### src/rtl/fetch_unit_pkg.sv
// fetch_types: shared FSM state and queue entry types for the fetch stage
package fetch_types;
   localparam int FETCH_XLEN = 32;
   typedef enum logic [1:0] {S_IDLE, S_REQ, S_DROP} fetch_state_t;
   typedef struct packed {
      logic [FETCH_XLEN-1:0] pc;
      logic [FETCH_XLEN-1:0] instr;
   } fetch_entry_t;
endpackage

### src/rtl/fetch_queue.sv
// fetch_queue: circular FIFO of fetch entries with flush; head read straight from storage
module fetch_queue
   import fetch_types::*;
#(
   parameter int DEPTH = 4,
   parameter type entry_t = fetch_entry_t
) (
   input  logic                       clk,
   input  logic                       rst,
   input  logic                       enq,
   input  entry_t                     enq_data,
   input  logic                       deq,
   input  logic                       flush,
   output entry_t                     head,
   output logic [$clog2(DEPTH+1)-1:0] count
);
   localparam int PW = $clog2(DEPTH);
   localparam int CW = $clog2(DEPTH+1);
   entry_t mem [DEPTH];
   logic [PW-1:0] wp, rp;
   logic do_deq, do_enq;
   assign do_deq = deq && !flush && count != '0;
   assign do_enq = enq && !flush;
   assign head = mem[rp];
   always_ff @(posedge clk or posedge rst) begin
      if (rst) begin
         wp <= '0;
         rp <= '0;
         count <= '0;
      end else if (flush) begin
         wp <= '0;
         rp <= '0;
         count <= '0;
      end else begin
         wp <= do_enq ? wp + PW'(1) : wp;
         rp <= do_deq ? rp + PW'(1) : rp;
         count <= count + CW'(do_enq) - CW'(do_deq);
      end
   end
   always_ff @(posedge clk)
      if (do_enq) mem[wp] <= enq_data;
endmodule

### src/rtl/fetch_unit.sv
// fetch_unit: fetch PC, icache read/resp handshake and prefetch queue with redirect flush
module fetch_unit
   import fetch_types::*;
#(
   parameter int XLEN = 32,
   parameter int QUEUE_DEPTH = 4,
   parameter logic [XLEN-1:0] RESET_PC = XLEN'(32'h0000_0060)
) (
   input  logic                             clk,
   input  logic                             rst,
   output logic                             icache_read,
   output logic [XLEN-1:0]                  icache_addr,
   input  logic [XLEN-1:0]                  icache_rdata,
   input  logic                             icache_resp,
   input  logic                             redirect_valid,
   input  logic [XLEN-1:0]                  redirect_pc,
   input  logic                             deq_ready,
   output logic                             deq_valid,
   output logic [XLEN-1:0]                  deq_instr,
   output logic [XLEN-1:0]                  deq_pc,
   output logic [$clog2(QUEUE_DEPTH+1)-1:0] occupancy
);
   localparam int CW = $clog2(QUEUE_DEPTH+1);
   typedef struct packed {
      logic [XLEN-1:0] pc;
      logic [XLEN-1:0] instr;
   } entry_t;
   fetch_state_t state, state_n;
   logic [XLEN-1:0] fetch_pc, fetch_pc_n, drop_addr, drop_addr_n, redir_pc;
   logic enq, deq_fire;
   entry_t head;
   assign redir_pc = {redirect_pc[XLEN-1:2], 2'b00};
   assign deq_valid = occupancy != '0;
   assign deq_fire = deq_valid && deq_ready;
   assign deq_pc = head.pc;
   assign deq_instr = head.instr;
   assign icache_read = state != S_IDLE;
   assign icache_addr = state == S_DROP ? drop_addr : fetch_pc;
   always_ff @(posedge clk or posedge rst) begin
      if (rst) begin
         state <= S_IDLE;
         fetch_pc <= RESET_PC;
         drop_addr <= RESET_PC;
      end else begin
         state <= state_n;
         fetch_pc <= fetch_pc_n;
         drop_addr <= drop_addr_n;
      end
   end
   // The slot of an issued request is already reserved, so staying in S_REQ
   // only needs a free slot beyond the one just filled.
   always_comb begin
      state_n = state;
      fetch_pc_n = fetch_pc;
      drop_addr_n = drop_addr;
      enq = 1'b0;
      case (state)
         S_IDLE: begin
            fetch_pc_n = redirect_valid ? redir_pc : fetch_pc;
            state_n = !redirect_valid && occupancy < CW'(QUEUE_DEPTH) ? S_REQ : S_IDLE;
         end
         S_REQ: begin
            if (redirect_valid) begin
               fetch_pc_n = redir_pc;
               drop_addr_n = fetch_pc;
               state_n = icache_resp ? S_REQ : S_DROP;
            end else if (icache_resp) begin
               enq = 1'b1;
               fetch_pc_n = fetch_pc + XLEN'(4);
               state_n = deq_fire || occupancy < CW'(QUEUE_DEPTH - 1) ? S_REQ : S_IDLE;
            end
         end
         S_DROP: begin
            fetch_pc_n = redirect_valid ? redir_pc : fetch_pc;
            state_n = icache_resp ? S_REQ : S_DROP;
         end
         default: state_n = S_IDLE;
      endcase
   end
   fetch_queue #(.DEPTH(QUEUE_DEPTH), .entry_t(entry_t)) u_queue (
      .clk(clk),
      .rst(rst),
      .enq(enq),
      .enq_data(entry_t'{pc: fetch_pc, instr: icache_rdata}),
      .deq(deq_ready),
      .flush(redirect_valid),
      .head(head),
      .count(occupancy)
   );
endmodule

### config.mk
export PLATFORM = ihp-sg13g2
export DESIGN_NAME = fetch_unit
export DESIGN_NICKNAME = d
export VERILOG_FILES = /design/src/rtl/fetch_unit_pkg.sv /design/src/rtl/fetch_queue.sv /design/src/rtl/fetch_unit.sv
export SDC_FILE = /design/constraint.sdc
export NUM_CORES = 1
export LEC_CHECK = 0
export BUFFER_PORTS_ARGS = -buffer_cell sg13g2_buf_2
export CAP_MARGIN = 10
export CORE_UTILIZATION = 45
export CTS_BUF_LIST = sg13g2_buf_4 sg13g2_buf_8
export DETAILED_ROUTE_END_ITERATION = 8
export GPL_TIMING_DRIVEN = 1
export PLACE_DENSITY = 0.68
export SYNTH_ARGS = -nofsm -noshare
export SYNTH_HDL_FRONTEND = slang
export SYNTH_SLANG_ARGS = --single-unit
### constraint.sdc
create_clock -name clk -period 1.6 [get_ports clk]
set_clock_uncertainty 0.15 [all_clocks]
set_input_delay 0.08 -clock clk [delete_from_list [all_inputs] [get_ports clk]]
set_output_delay 0.08 -clock clk [all_outputs]
set_load 0.02 [all_outputs]
-- After elaboration in Yosys (flattened, before gate mapping)
Memories as Yosys holds them, arrays and structs flattened.
Index checks and enable logic that the tools add are counted.
Widths: inputs -> output; s select.
- reduce and logical (&&, ||, !) cells: 16
- mux-type cells: 21
- equality and inequality tests: 4
- $lt $le $gt $ge: 2
- add/sub/neg operators: 5
- operator list (kind ; count):
    $mux 32 ; 4
    $pmux 32 s2 ; 1
    $add 32x3->32 const B ; 1
    $mux 2 ; 7
    $reduce_bool 2->1 ; 4
    $mux 1 ; 7
    $pmux 2 s3 ; 1
    $logic_and 1x1->1 ; 5
    $add 2x1->2 const B ; 2
    $add 3x1->3 ; 1
    $lt 3x2->1 const B ; 1
    $lt 3x3->1 const B ; 1
    $mux 3 ; 1
    $ne 3x3->1 const B ; 1
    $reduce_and 3->1 ; 1
    $reduce_bool 3->1 ; 1
    $sub 3x1->3 ; 1
    $eq 2x1->1 const B ; 1
    $eq 2x2->1 const B ; 1
    $logic_not 2->1 ; 1
    $ne 2x1->1 const B ; 1
    $reduce_and 2->1 ; 1
    $reduce_or 2->1 ; 1
    $logic_not 1->1 ; 1
    $logic_or 1x1->1 ; 1
- memories: 1
- output and inout bits: 101
- RAM bits: 256
- input port bits: 69
- flip-flop bits (word level): 73
- memories (name ; depth ; width ; read ports ; clocked after Yosys merged registers in ; write ports ; line ; RTL):
    u_queue.mem ; 4 ; 64 ; 1 ; 0 ; 1 ; fetch_queue.sv:19 ; entry_t mem [DEPTH];

-- Longest topological paths before layout
Gate-level depths: netlist of run 1.
- depth in word-level cells: 7
- gate-level depth with buffers: 11
- gate-level depth less buffers: 5

-- Modules after synthesis
A second synthesis of run 1 with hierarchy kept.
- cell total of the unflattened synthesis: 1102
- area, all modules: 28342.3 µm²
- by module, submodules not included (module ; cells an instance ; instances ; area each (µm²) ; seq. area each (µm²)):
    fetch_queue ; 672 ; 1 ; 21553.2 ; 12884.1
    fetch_unit ; 430 ; 1 ; 6789.1 ; 3037.3

-- Worst setup path after synthesis of run 1
Ideal clock, no wire load.
- path type: reg-to-reg
- start: register fetch_pc[4]
- end: register fetch_pc[31]
- arrival: 1137 ps
- stages on the path, launching flop included: 9
- setup slack: 174 ps
- period minus slack after synthesis: 1426 ps
- buffers on the path: 3
- cell sequence: dfrbpq_1 -> buf_16 -> nand3_1 -> buf_4 -> nor4_2 -> and3_1 -> buf_2 -> nand4_1 -> a221oi_1
- word-level cells in the longest chain between the ends: 4
- RTL lines (element ; line ; RTL):
    start: declaration ; fetch_unit.sv:29 ; logic [XLEN-1:0] fetch_pc, fetch_pc_n, drop_addr, drop_addr_n, redir_pc;
    start signal: assignment ; fetch_unit.sv:46 ; fetch_pc <= fetch_pc_n;
    $add 32x3->32 ; fetch_unit.sv:69 ; fetch_pc_n = fetch_pc + XLEN'(4);
    $mux 32 ; fetch_unit.sv:67 ; end else if (icache_resp) begin
    $mux 32 ; fetch_unit.sv:63 ; if (redirect_valid) begin
    $pmux 32 s2 ; fetch_unit.sv:57 ; case (state)
Every way passes these cells. The select of a mux whose other input is x is not followed.
A chain may end at the register's enable or synchronous reset.

-- Worst setup path in the final report of run 1
- start: input port redirect_valid
- end: memory u_queue.mem[1][14] in the netlist's numbering
- word-level cells in the longest chain between the ends: 5
- RTL lines (element ; line ; RTL):
    start: declaration ; fetch_unit.sv:15 ; input logic redirect_valid,
    $mux 1 ; fetch_unit.sv:63 ;
    $mux 1 ; fetch_unit.sv:57 ;
    $logic_and 1x1->1 (*) ; fetch_queue.sv:23 ; assign do_enq = enq && !flush;
    $mux 1 (*) ; fetch_queue.sv:41 ; if (do_enq) mem[wp] <= enq_data;
    $mux 1 (not written as such) (*) ; fetch_queue.sv:41 ;
    end: declaration ; fetch_queue.sv:19 ;
Mark *: on every way between the ends. The rest lies on a longest branch, timed or not.

==> impl_metrics.env, run 1 <==
export IMPL_fin_crit_ps=1591
export IMPL_synthCells=1142
export IMPL_p_leak_nw=1858
export IMPL_crit_path_end="u_queue.mem[1][14]"
export IMPL_crit_path_start="redirect_valid"
export IMPL_antenna_found_initial=0
export IMPL_end_kind="flip-flop"
export IMPL_setup_tns_ps=0
export IMPL_ys_seq_elements=317
export IMPL_maxSlewHeadroom_pct=84.78
export IMPL_clk_pin_slew_ps=30
export IMPL_grt_util_metal4_pct=0.1703
export IMPL_vias=10130
export IMPL_insertion_delay_ps=290
export IMPL_cts_buffer_depth=3
export IMPL_dr_first_iter_drc_count=459
export IMPL_yosys_area_top_type="dfrbpq_1"
export IMPL_reg2reg_slack_ps=80
export IMPL_critPathKind="in2reg"
export IMPL_route_detailed_drc=0
export IMPL_tightest_slew_ps=381.7
export IMPL_rr_worst_depth=6
export IMPL_grt_pass1_wl_um=78570
export IMPL_avgSynthCellArea_um2=23.59
export IMPL_nWellTaps=0
export IMPL_hpwl_um=39110
export IMPL_finalWeightedCongestion=0.5305
export IMPL_htreeDepth=3
export IMPL_drive_gt1_share_pct=16.75
export IMPL_worstPathRequired_ps=1610
export IMPL_rsz0062_at_grt="true"
export IMPL_p_per_area_nw_per_um2=811.6
export IMPL_synth_cell_types=34
export IMPL_initial_core_util_pct=45.57
export IMPL_grt_overflow=0
export IMPL_ir_drop_uv=19130
export IMPL_gr_max_usage_layer="Metal2"
export IMPL_routed_wl_metal4_um=842
export IMPL_finish_utilization_pct=55.90
export IMPL_drv_cap=0
export IMPL_root_buffer="buf_8"
export IMPL_fin_crit_sh_pct=99.44
export IMPL_syn_area_um2=26940
export IMPL_area_growth_pct=22.65
export IMPL_ys_warn_count=1
export IMPL_grt_max_degree=9
export IMPL_num_rows=64
export IMPL_arrival_ps=1610
export IMPL_routed_via_density=5.870
export IMPL_dieWidth_um=279.7
export IMPL_use_metal3_pct=13.91
export IMPL_nNetsFinal=1794
export IMPL_ff_latch_area_um2=15530
export IMPL_n_antenna_cell=0
export IMPL_dieArea_um2=78210
export IMPL_numCtsBuffers=49
export IMPL_slew_violations=0
export IMPL_core_um2=59110
export IMPL_hold_class="in2async"
export IMPL_drv_fanout=0
export IMPL_setup_violations=0
export IMPL_synth_seq_area_share_pct=57.65
export IMPL_timing_hold_violations_final=0
export IMPL_r2r_end="fetch_pc[17]"
export IMPL_pin_count=170
export IMPL_track_usage_pct=8.539
export IMPL_synth_top_area_share_pct=57.65
export IMPL_cp_start_kind="input port"
export IMPL_die_h_um=279.7
export IMPL_ys_top_cells_by_area="dfrbpq_1 58%, mux2_1 16%, mux4_1 8.8%"
export IMPL_use_metal2_pct=20.72
export IMPL_wl_per_cell_um=29.84
export IMPL_ant_nets=0
export IMPL_route_layer_metal2_wl_um=27420
export IMPL_port_buffers=163
export IMPL_status="finished, final reports clean"
export IMPL_fillers=2988
export IMPL_fmax_mhz=628.5
export IMPL_cts_tree="done"
export IMPL_firstDrtPassIters=5
export IMPL_multi_input_area_um2=10240
export IMPL_wl_metal3_um=23170
export IMPL_crit_fanout=7
export IMPL_grt_pass1_vias=11020
export IMPL_clock_sinks=317
export IMPL_routed_wl_um=51480
export IMPL_worstReg2RegStart="fetch_pc[6]"
-- power breakdown --
part	total [mW]	switching, mW	internal, mW
registers	15.7	1.04	14.7
clock network	4.22	1.95	2.27
logic	6.85	3.42	3.43
-- worst max-delay path: stages --
cell and delay [ps]:
dlygate4sd3_1 380, buf_2 120, nand2b_1 150, nor2_1 160, nand3_1 180, buf_2 170, buf_1 180, mux2_1 170
-- per-layer routing --
metal   part of all wire (%)  up-vias
Metal4                   1.6        2
Metal1                     -     5346
Metal3                    45      133
Metal2                    53     4645
Metal5                 0.085        -
-- stage by stage --
stage | std cells | power [mW] | setup slack, ps | hold WS [ps] | instance area, um2
finish | 1725 | 26.81 | 8.979 | 60.16 | 33040
global route | 1725 | 28.01 | -89.54 | 39.50 | 33040
CTS | 1723 | 26.95 | 3.402 | 23.56 | 32970
detailed placement | 1607 | 22.62 | 51.23 | 106.5 | 30710
global placement | 1607 | 22.42 | 67.79 | 103.7 | 30710
floorplan | 1392 | 20.16 | 174.0 | -17.28 | 28750
-- cells by family (layout without fill, tap and decap cells) --
logic type             Yosys count  after routing  synth area share [%]
XOR/XNOR                         5              5                0.2694
flip-flops                     317            317                 57.65
other                            2            252               0.05389
multiplexers                   301            301                 24.87
AO/OA/AOI/OAI                  140            140                 5.030
AND/OR/NAND/NOR                238            238                 7.773
buffers and inverters          139            472                 4.351
-- synthesized netlist by cell type --
cell type	count
a21o_1	4
a21oi_1	18
a221oi_1	10
a22oi_1	9
and2_1	6
and3_1	6
and4_1	7
buf_1	68
buf_16	1
buf_2	32
buf_4	15
dfrbpq_1	317
inv_1	23
mux2_1	239
mux4_1	62
nand2_1	85
nand2b_1	10
nand3_1	21
nand3b_1	4
nand4_1	10
nor2_1	38
nor2b_1	2
nor3_1	24
nor3_2	1
nor4_1	11
nor4_2	2
o21ai_1	99
or2_1	8
or3_1	2
or4_1	1
tiehi	1
tielo	1
xnor2_1	3
xor2_1	2
-- worst min-delay path by stage --
stage	cells after the start	end	startpoint	slack, ps
global placement	2	state[1]	icache_resp	100
global route	3	drop_addr[14]	rst	40
CTS	3	fetch_pc[24]	rst	20
floorplan	1	state[1]	icache_resp	-20
detailed placement	2	state[1]	icache_resp	110
finish	3	fetch_pc[24]	rst	60
-- cell type report --
type	instances	area share, %
clock buffer	49	3.498
clock inverter	2	0.03844
multi-input combinational	684	30.99
tie	252	5.536
sequential	317	47.01
inverter	23	0.3844
timing repair buffer	398	12.54
-- repair_timing --
item                                    CTS  global route
endpoints found under the hold margin   167             0
gates cloned                              0             0
endpoints found under the setup margin   17           221
resized for setup                         5            13
setup buffers                             0             2
hold buffers                             65             0
pin swaps                                 0             4
-- placed cells by master, fill, tap and decap left out, types with 4 or more instances in the layout --
master and count:
or2_1 8, buf_2 209, a21o_1 4, nand2b_1 10
buf_1 102, nand4_1 10, a22oi_1 9, a21oi_1 18
nor4_1 10, buf_4 8, nor3_1 24, and4_1 7
tielo 4, dfrbpq_1 316, nand2_1 85, a221oi_1 10
and2_1 6, nand3b_1 4, and3_1 6, tiehi 248
nor2_1 38, mux2_1 239, mux4_1 62, dlygate4sd3_1 65
buf_8 63, o21ai_1 99, inv_1 23, nand3_1 21
-- registers in the layout (all words and copies together), names as in the netlist --
name,cells
u_queue.mem,248
drop_addr,30
fetch_pc,30
u_queue.count,3
state,2
u_queue.rp,2
u_queue.wp,2
No activity file was read; power rests on OpenSTA's default activity.
==> run 2, diff against run 1 <==
CORE_ASPECT_RATIO = 0.8   (was unset)
==> impl_metrics.env, run 2 (synthesis gave the netlist of run 1 again) <==
export IMPL_status="finished, final reports clean"
export IMPL_grt_pass1_vias=11180
export IMPL_fmax_mhz=650.8
export IMPL_dr_first_iter_drc_count=458
export IMPL_htreeDepth=3
export IMPL_route_detailed_drc=0
export IMPL_cpMaxStageDelayCell="dlygate4sd3_1"
export IMPL_die_h_um=253.8
export IMPL_worstPathRequired_ps=1620
export IMPL_initial_core_util_pct=45.77
export IMPL_clock_sinks=317
export IMPL_drv_fanout=0
export IMPL_fin_crit_sh_pct=96.03
export IMPL_slew_violations=0
export IMPL_finalInstanceArea_um2=33150
export IMPL_grt_max_degree=9
export IMPL_end_kind="flip-flop"
export IMPL_p_leak_nw=1830
export IMPL_firstDrtPassIters=5
export IMPL_fin_crit_ps=1537
export IMPL_ir_drop_uv=12410
export IMPL_dieArea_um2=78320
export IMPL_hold_class="in2reg"
export IMPL_core_um2=58850
export IMPL_grt_overflow=0
export IMPL_routed_wl_um=52580
export IMPL_crit_fanout=7
export IMPL_pin_count=170
export IMPL_tightest_slew_ps=406.4
export IMPL_hpwl_um=40410
export IMPL_wl_per_cell_um=30.43
export IMPL_ff_latch_area_um2=15530
export IMPL_clk_pin_slew_ps=40
export IMPL_cts_tree="done"
export IMPL_port_buffers=163
export IMPL_n_antenna_cell=0
export IMPL_setup_ws_ps=63.50
export IMPL_cp_cell_sequence="dlygate4sd3_1 -> buf_2 -> nand2b_1 -> or2_1 -> nor3_1 -> buf_8 -> buf_1 -> mux2_1"
export IMPL_nNetsFinal=1798
export IMPL_dieWidth_um=308.5
export IMPL_p_per_area_nw_per_um2=811.5
export IMPL_routed_via_density=5.867
export IMPL_critPathKind="in2reg"
export IMPL_largestRegisters="u_queue.mem (248), drop_addr (30), fetch_pc (30)"
export IMPL_cp_start_kind="input port"
export IMPL_track_usage_pct=8.670
export IMPL_largest_reg_flops=248
export IMPL_dpl_cell_area_um2=30740
export IMPL_ant_nets=0
export IMPL_timing_hold_violations_final=0
export IMPL_arrival_ps=1560
export IMPL_grt_pass1_wl_um=80320
export IMPL_drive_gt1_share_pct=17.42
export IMPL_nWellTaps=0
export IMPL_finalWeightedCongestion=0.5389
export IMPL_post_place_ws_ps=-8.851
export IMPL_setup_violations=0
export IMPL_maxSlewHeadroom_pct=83.79
export IMPL_drv_cap=0
export IMPL_vias=10140
export IMPL_layout_commonest_cell="dfrbpq_1"
export IMPL_numCtsBuffers=49
export IMPL_final_cell_mix="314 x dfrbpq_1, 248 x tiehi, 239 x mux2_1"
export IMPL_fillers=3027
export IMPL_cts_buffer_depth=3
export IMPL_antenna_found_initial=0
export IMPL_insertion_delay_ps=300
export IMPL_multi_input_area_um2=10260
export IMPL_num_rows=57
export IMPL_area_growth_pct=23.05
export IMPL_root_buffer="buf_8"
export IMPL_regMostFlops="u_queue.mem"
export IMPL_slowest_delay_ps=360
## run 2: cell count changes in the layout (fill, tap and decap cells not counted), moves of 2 or more
cell | previous run | this run
dfrbpq_1 | 316 | 314
buf_1 | 102 | 98
buf_4 | 8 | 22
buf_8 | 63 | 60
buf_2 | 209 | 206
dfrbpq_2 | 1 | 3
## run 2: worst max-delay path: cells and delay by family
family / cells / cell delay (ps)
buffers and inverters: 4 / 790
multiplexers: 1 / 200
AND/OR/NAND/NOR: 3 / 490
## run 2: area by class of cell
type / count / area share (%)
tie cells: 252 / 5.518
flip-flops and latches: 317 / 46.87
inverters: 23 / 0.3832
multi-input cells: 684 / 30.96
repair buffers: 402 / 12.71
clock buffers: 50 / 3.558
## run 2: through the flow
stage / hold WS (ps) / cells / util [%] / total power, mW / TNS (ps)
2_1_floorplan: -17.28 / 1392 / - / 20.16 / 0
3_3_place_gp: 82.01 / 1604 / 52.22 / 22.42 / 0
3_5_place_dp: 86.85 / 1605 / 52.23 / 22.64 / -8.851
4_1_cts: 25.06 / 1721 / 56.10 / 27.00 / 0
5_1_grt: 37.61 / 1728 / 56.33 / 28.10 / -17.96
6_report: 54.05 / 1728 / 56.33 / 26.90 / 0
## run 2: worst paths after layout
path                           startpoint                 end  slack, ps  depth (start not counted)
max                           icache_resp  u_queue.mem[2][21]         60                          8
min                        redirect_valid    u_queue.count[0]         50                          5
max reg2reg                      state[1]  u_queue.mem[2][21]        100                          6
min reg2reg                 drop_addr[19]       drop_addr[19]        130                          2
max in group asynchronous             rst         fetch_pc[4]        330                          6
min in group asynchronous             rst        fetch_pc[23]        300                          3
## run 2: report_power, final
group          switching [mW]  internal (mW)  total [mW]
clock                    1.93           2.30        4.24
combinational            3.43           3.43        6.86
sequential               1.08           14.7        15.8
total                    6.44           20.5        26.9
## run 2: repair_timing
| item | CTS | global route |
|---|---|---|
| endpoints found under the hold margin | 170 | 0 |
| gates resized for setup | 5 | 16 |
| hold buffers | 66 | 0 |
| pin swaps | 1 | 5 |
| setup buffers | 0 | 7 |
| endpoints found under the setup margin | 30 | 208 |
## run 2: layer usage
metal | wire [um] | vias to the layer above | track usage, %
Metal1 | - | 5350 | -
Metal2 | 27220 | 4696 | 19.75
Metal3 | 24860 | 92 | 15.25
Metal4 | 500 | 0 | 0.01606
Metal5 | 0 | - | 0
==> run 3, diff against run 2 <==
REMOVE_ABC_BUFFERS = 1   (was unset)
==> impl_metrics.env, run 3 (synthesis gave the netlist of run 1 again) <==
export IMPL_status="finished, final reports clean"
export IMPL_routed_wl_um=51390
export IMPL_p_leak_nw=1831
export IMPL_firstDrtPassIters=5
export IMPL_dr_first_iter_drc_count=443
export IMPL_ant_nets=0
export IMPL_nWellTaps=0
export IMPL_n_antenna_cell=0
export IMPL_end_kind="flip-flop"
export IMPL_regMostFlops="u_queue.mem"
export IMPL_cts_buffer_depth=3
export IMPL_setup_violations=0
export IMPL_crit_path_start="fetch_pc[3]"
export IMPL_fmax_mhz=658.0
export IMPL_port_buffers=163
export IMPL_insertion_delay_ps=290
export IMPL_finish_utilization_pct=56.32
export IMPL_root_buffer="buf_8"
export IMPL_route_detailed_drc=0
export IMPL_wl_per_cell_um=29.74
export IMPL_cp_cell_sequence="nand3_1 -> nor4_2 -> and3_1 -> nand4_1 -> a221oi_1"
export IMPL_clock_sinks=317
export IMPL_ir_drop_uv=16390
export IMPL_dpl_cell_area_um2=30780
export IMPL_slowest_delay_ps=300
export IMPL_final_cell_mix="316 x dfrbpq_1, 248 x tiehi, 239 x mux2_1"
export IMPL_pin_count=170
export IMPL_grt_max_degree=9
export IMPL_finalWeightedCongestion=0.5296
export IMPL_numCtsBuffers=49
export IMPL_fin_crit_sh_pct=94.99
export IMPL_final_instance_count_excl_fill=1728
export IMPL_dp_cells=1609
export IMPL_dieWidth_um=308.5
export IMPL_ff_latch_area_um2=15530
export IMPL_maxSlewHeadroom_pct=83.19
export IMPL_routed_via_density=5.826
export IMPL_nNetsFinal=1797
export IMPL_rsz0062_at_grt="false"
export IMPL_worstPathRequired_ps=1590
export IMPL_fillers=3001
export IMPL_die_h_um=253.8
export IMPL_htreeDepth=3
export IMPL_cts_tree="done"
export IMPL_finalInstanceArea_um2=33140
export IMPL_power_mw=26.80
export IMPL_area_growth_pct=23.04
export IMPL_antenna_found_initial=0
export IMPL_initial_core_util_pct=45.77
export IMPL_arrival_ps=1510
export IMPL_largestRegisters="u_queue.mem (248), drop_addr (30), fetch_pc (30)"
export IMPL_cpMaxStageDelayCell="nor4_2"
export IMPL_tightest_slew_ps=421.4
export IMPL_drv_fanout=0
export IMPL_layout_commonest_cell="dfrbpq_1"
export IMPL_core_um2=58850
export IMPL_hpwl_um=39240
export IMPL_cp_start_kind="flip-flop"
export IMPL_worstReg2RegStart="fetch_pc[3]"
export IMPL_grt_pass1_vias=10990
export IMPL_fin_crit_ps=1520
export IMPL_num_rows=57
export IMPL_p_per_area_nw_per_um2=808.5
export IMPL_hold_class="in2async"
export IMPL_drive_gt1_share_pct=17.07
export IMPL_drv_cap=0
export IMPL_grt_pass1_wl_um=78460
export IMPL_slew_violations=0
export IMPL_crit_fanout=6
export IMPL_grt_overflow=0
export IMPL_multi_input_area_um2=10250
export IMPL_dieArea_um2=78320
export IMPL_timing_hold_violations_final=0
export IMPL_track_usage_pct=8.423
export IMPL_vias=10070
export IMPL_critPathKind="reg2reg"
export IMPL_largest_reg_flops=248
export IMPL_setup_tns_ps=0
export IMPL_clk_pin_slew_ps=30
run 3: per-stage QoR:
step	hold WS [ps]	setup slack (ps)
finish	76.50	80.15
global route	64.93	1.557
CTS	54.64	3.863
detailed placement	86.01	51.96
global placement	75.44	86.22
floorplan	-17.28	-1841
run 3: worst paths after layout:
path	end	cells after the start	slack [ps]
max in group asynchronous	drop_addr[21]	4	850
worst min register to register	drop_addr[11]	2	130
worst min-delay path	drop_addr[15]	2	80
min in group clk	drop_addr[11]	2	130
worst max-delay path	fetch_pc[31]	5	80
worst max register to register	fetch_pc[31]	5	80
run 3: metal layers:
layer	GRT usage (%)	routed length, um
Metal5	0	21
Metal4	0.03211	837
Metal3	14.59	23810
Metal2	19.45	26720
run 3: layout make-up:
cell class	count	share of cell area, %
clock buffers	49	3.487
clock inverters	2	0.03832
inverters	23	0.3778
multi-input cells	684	30.92
flip-flops and latches	317	46.86
tie cells	252	5.518
repair buffers	401	12.80
run 3: where the power goes:
part	internal (mW)	switching, mW
clock	2.26	1.93
combinational	3.46	3.35
sequential	14.7	1.08
total	20.4	6.36
run 3: worst max-delay path: cells and delay by family, from the launching register on:
family | cells | cell delay, ps
flops | 1 | 210
simple gates | 4 | 850
compound gates | 1 | 160
run 3: timing repair:
item | CTS | global route
pin swaps | 0 | 2
endpoints found under the setup margin | 20 | 131
resized for setup | 7 | 19
hold buffers | 65 | 0
endpoints found under the hold margin | 165 | 0
setup buffers | 0 | 3
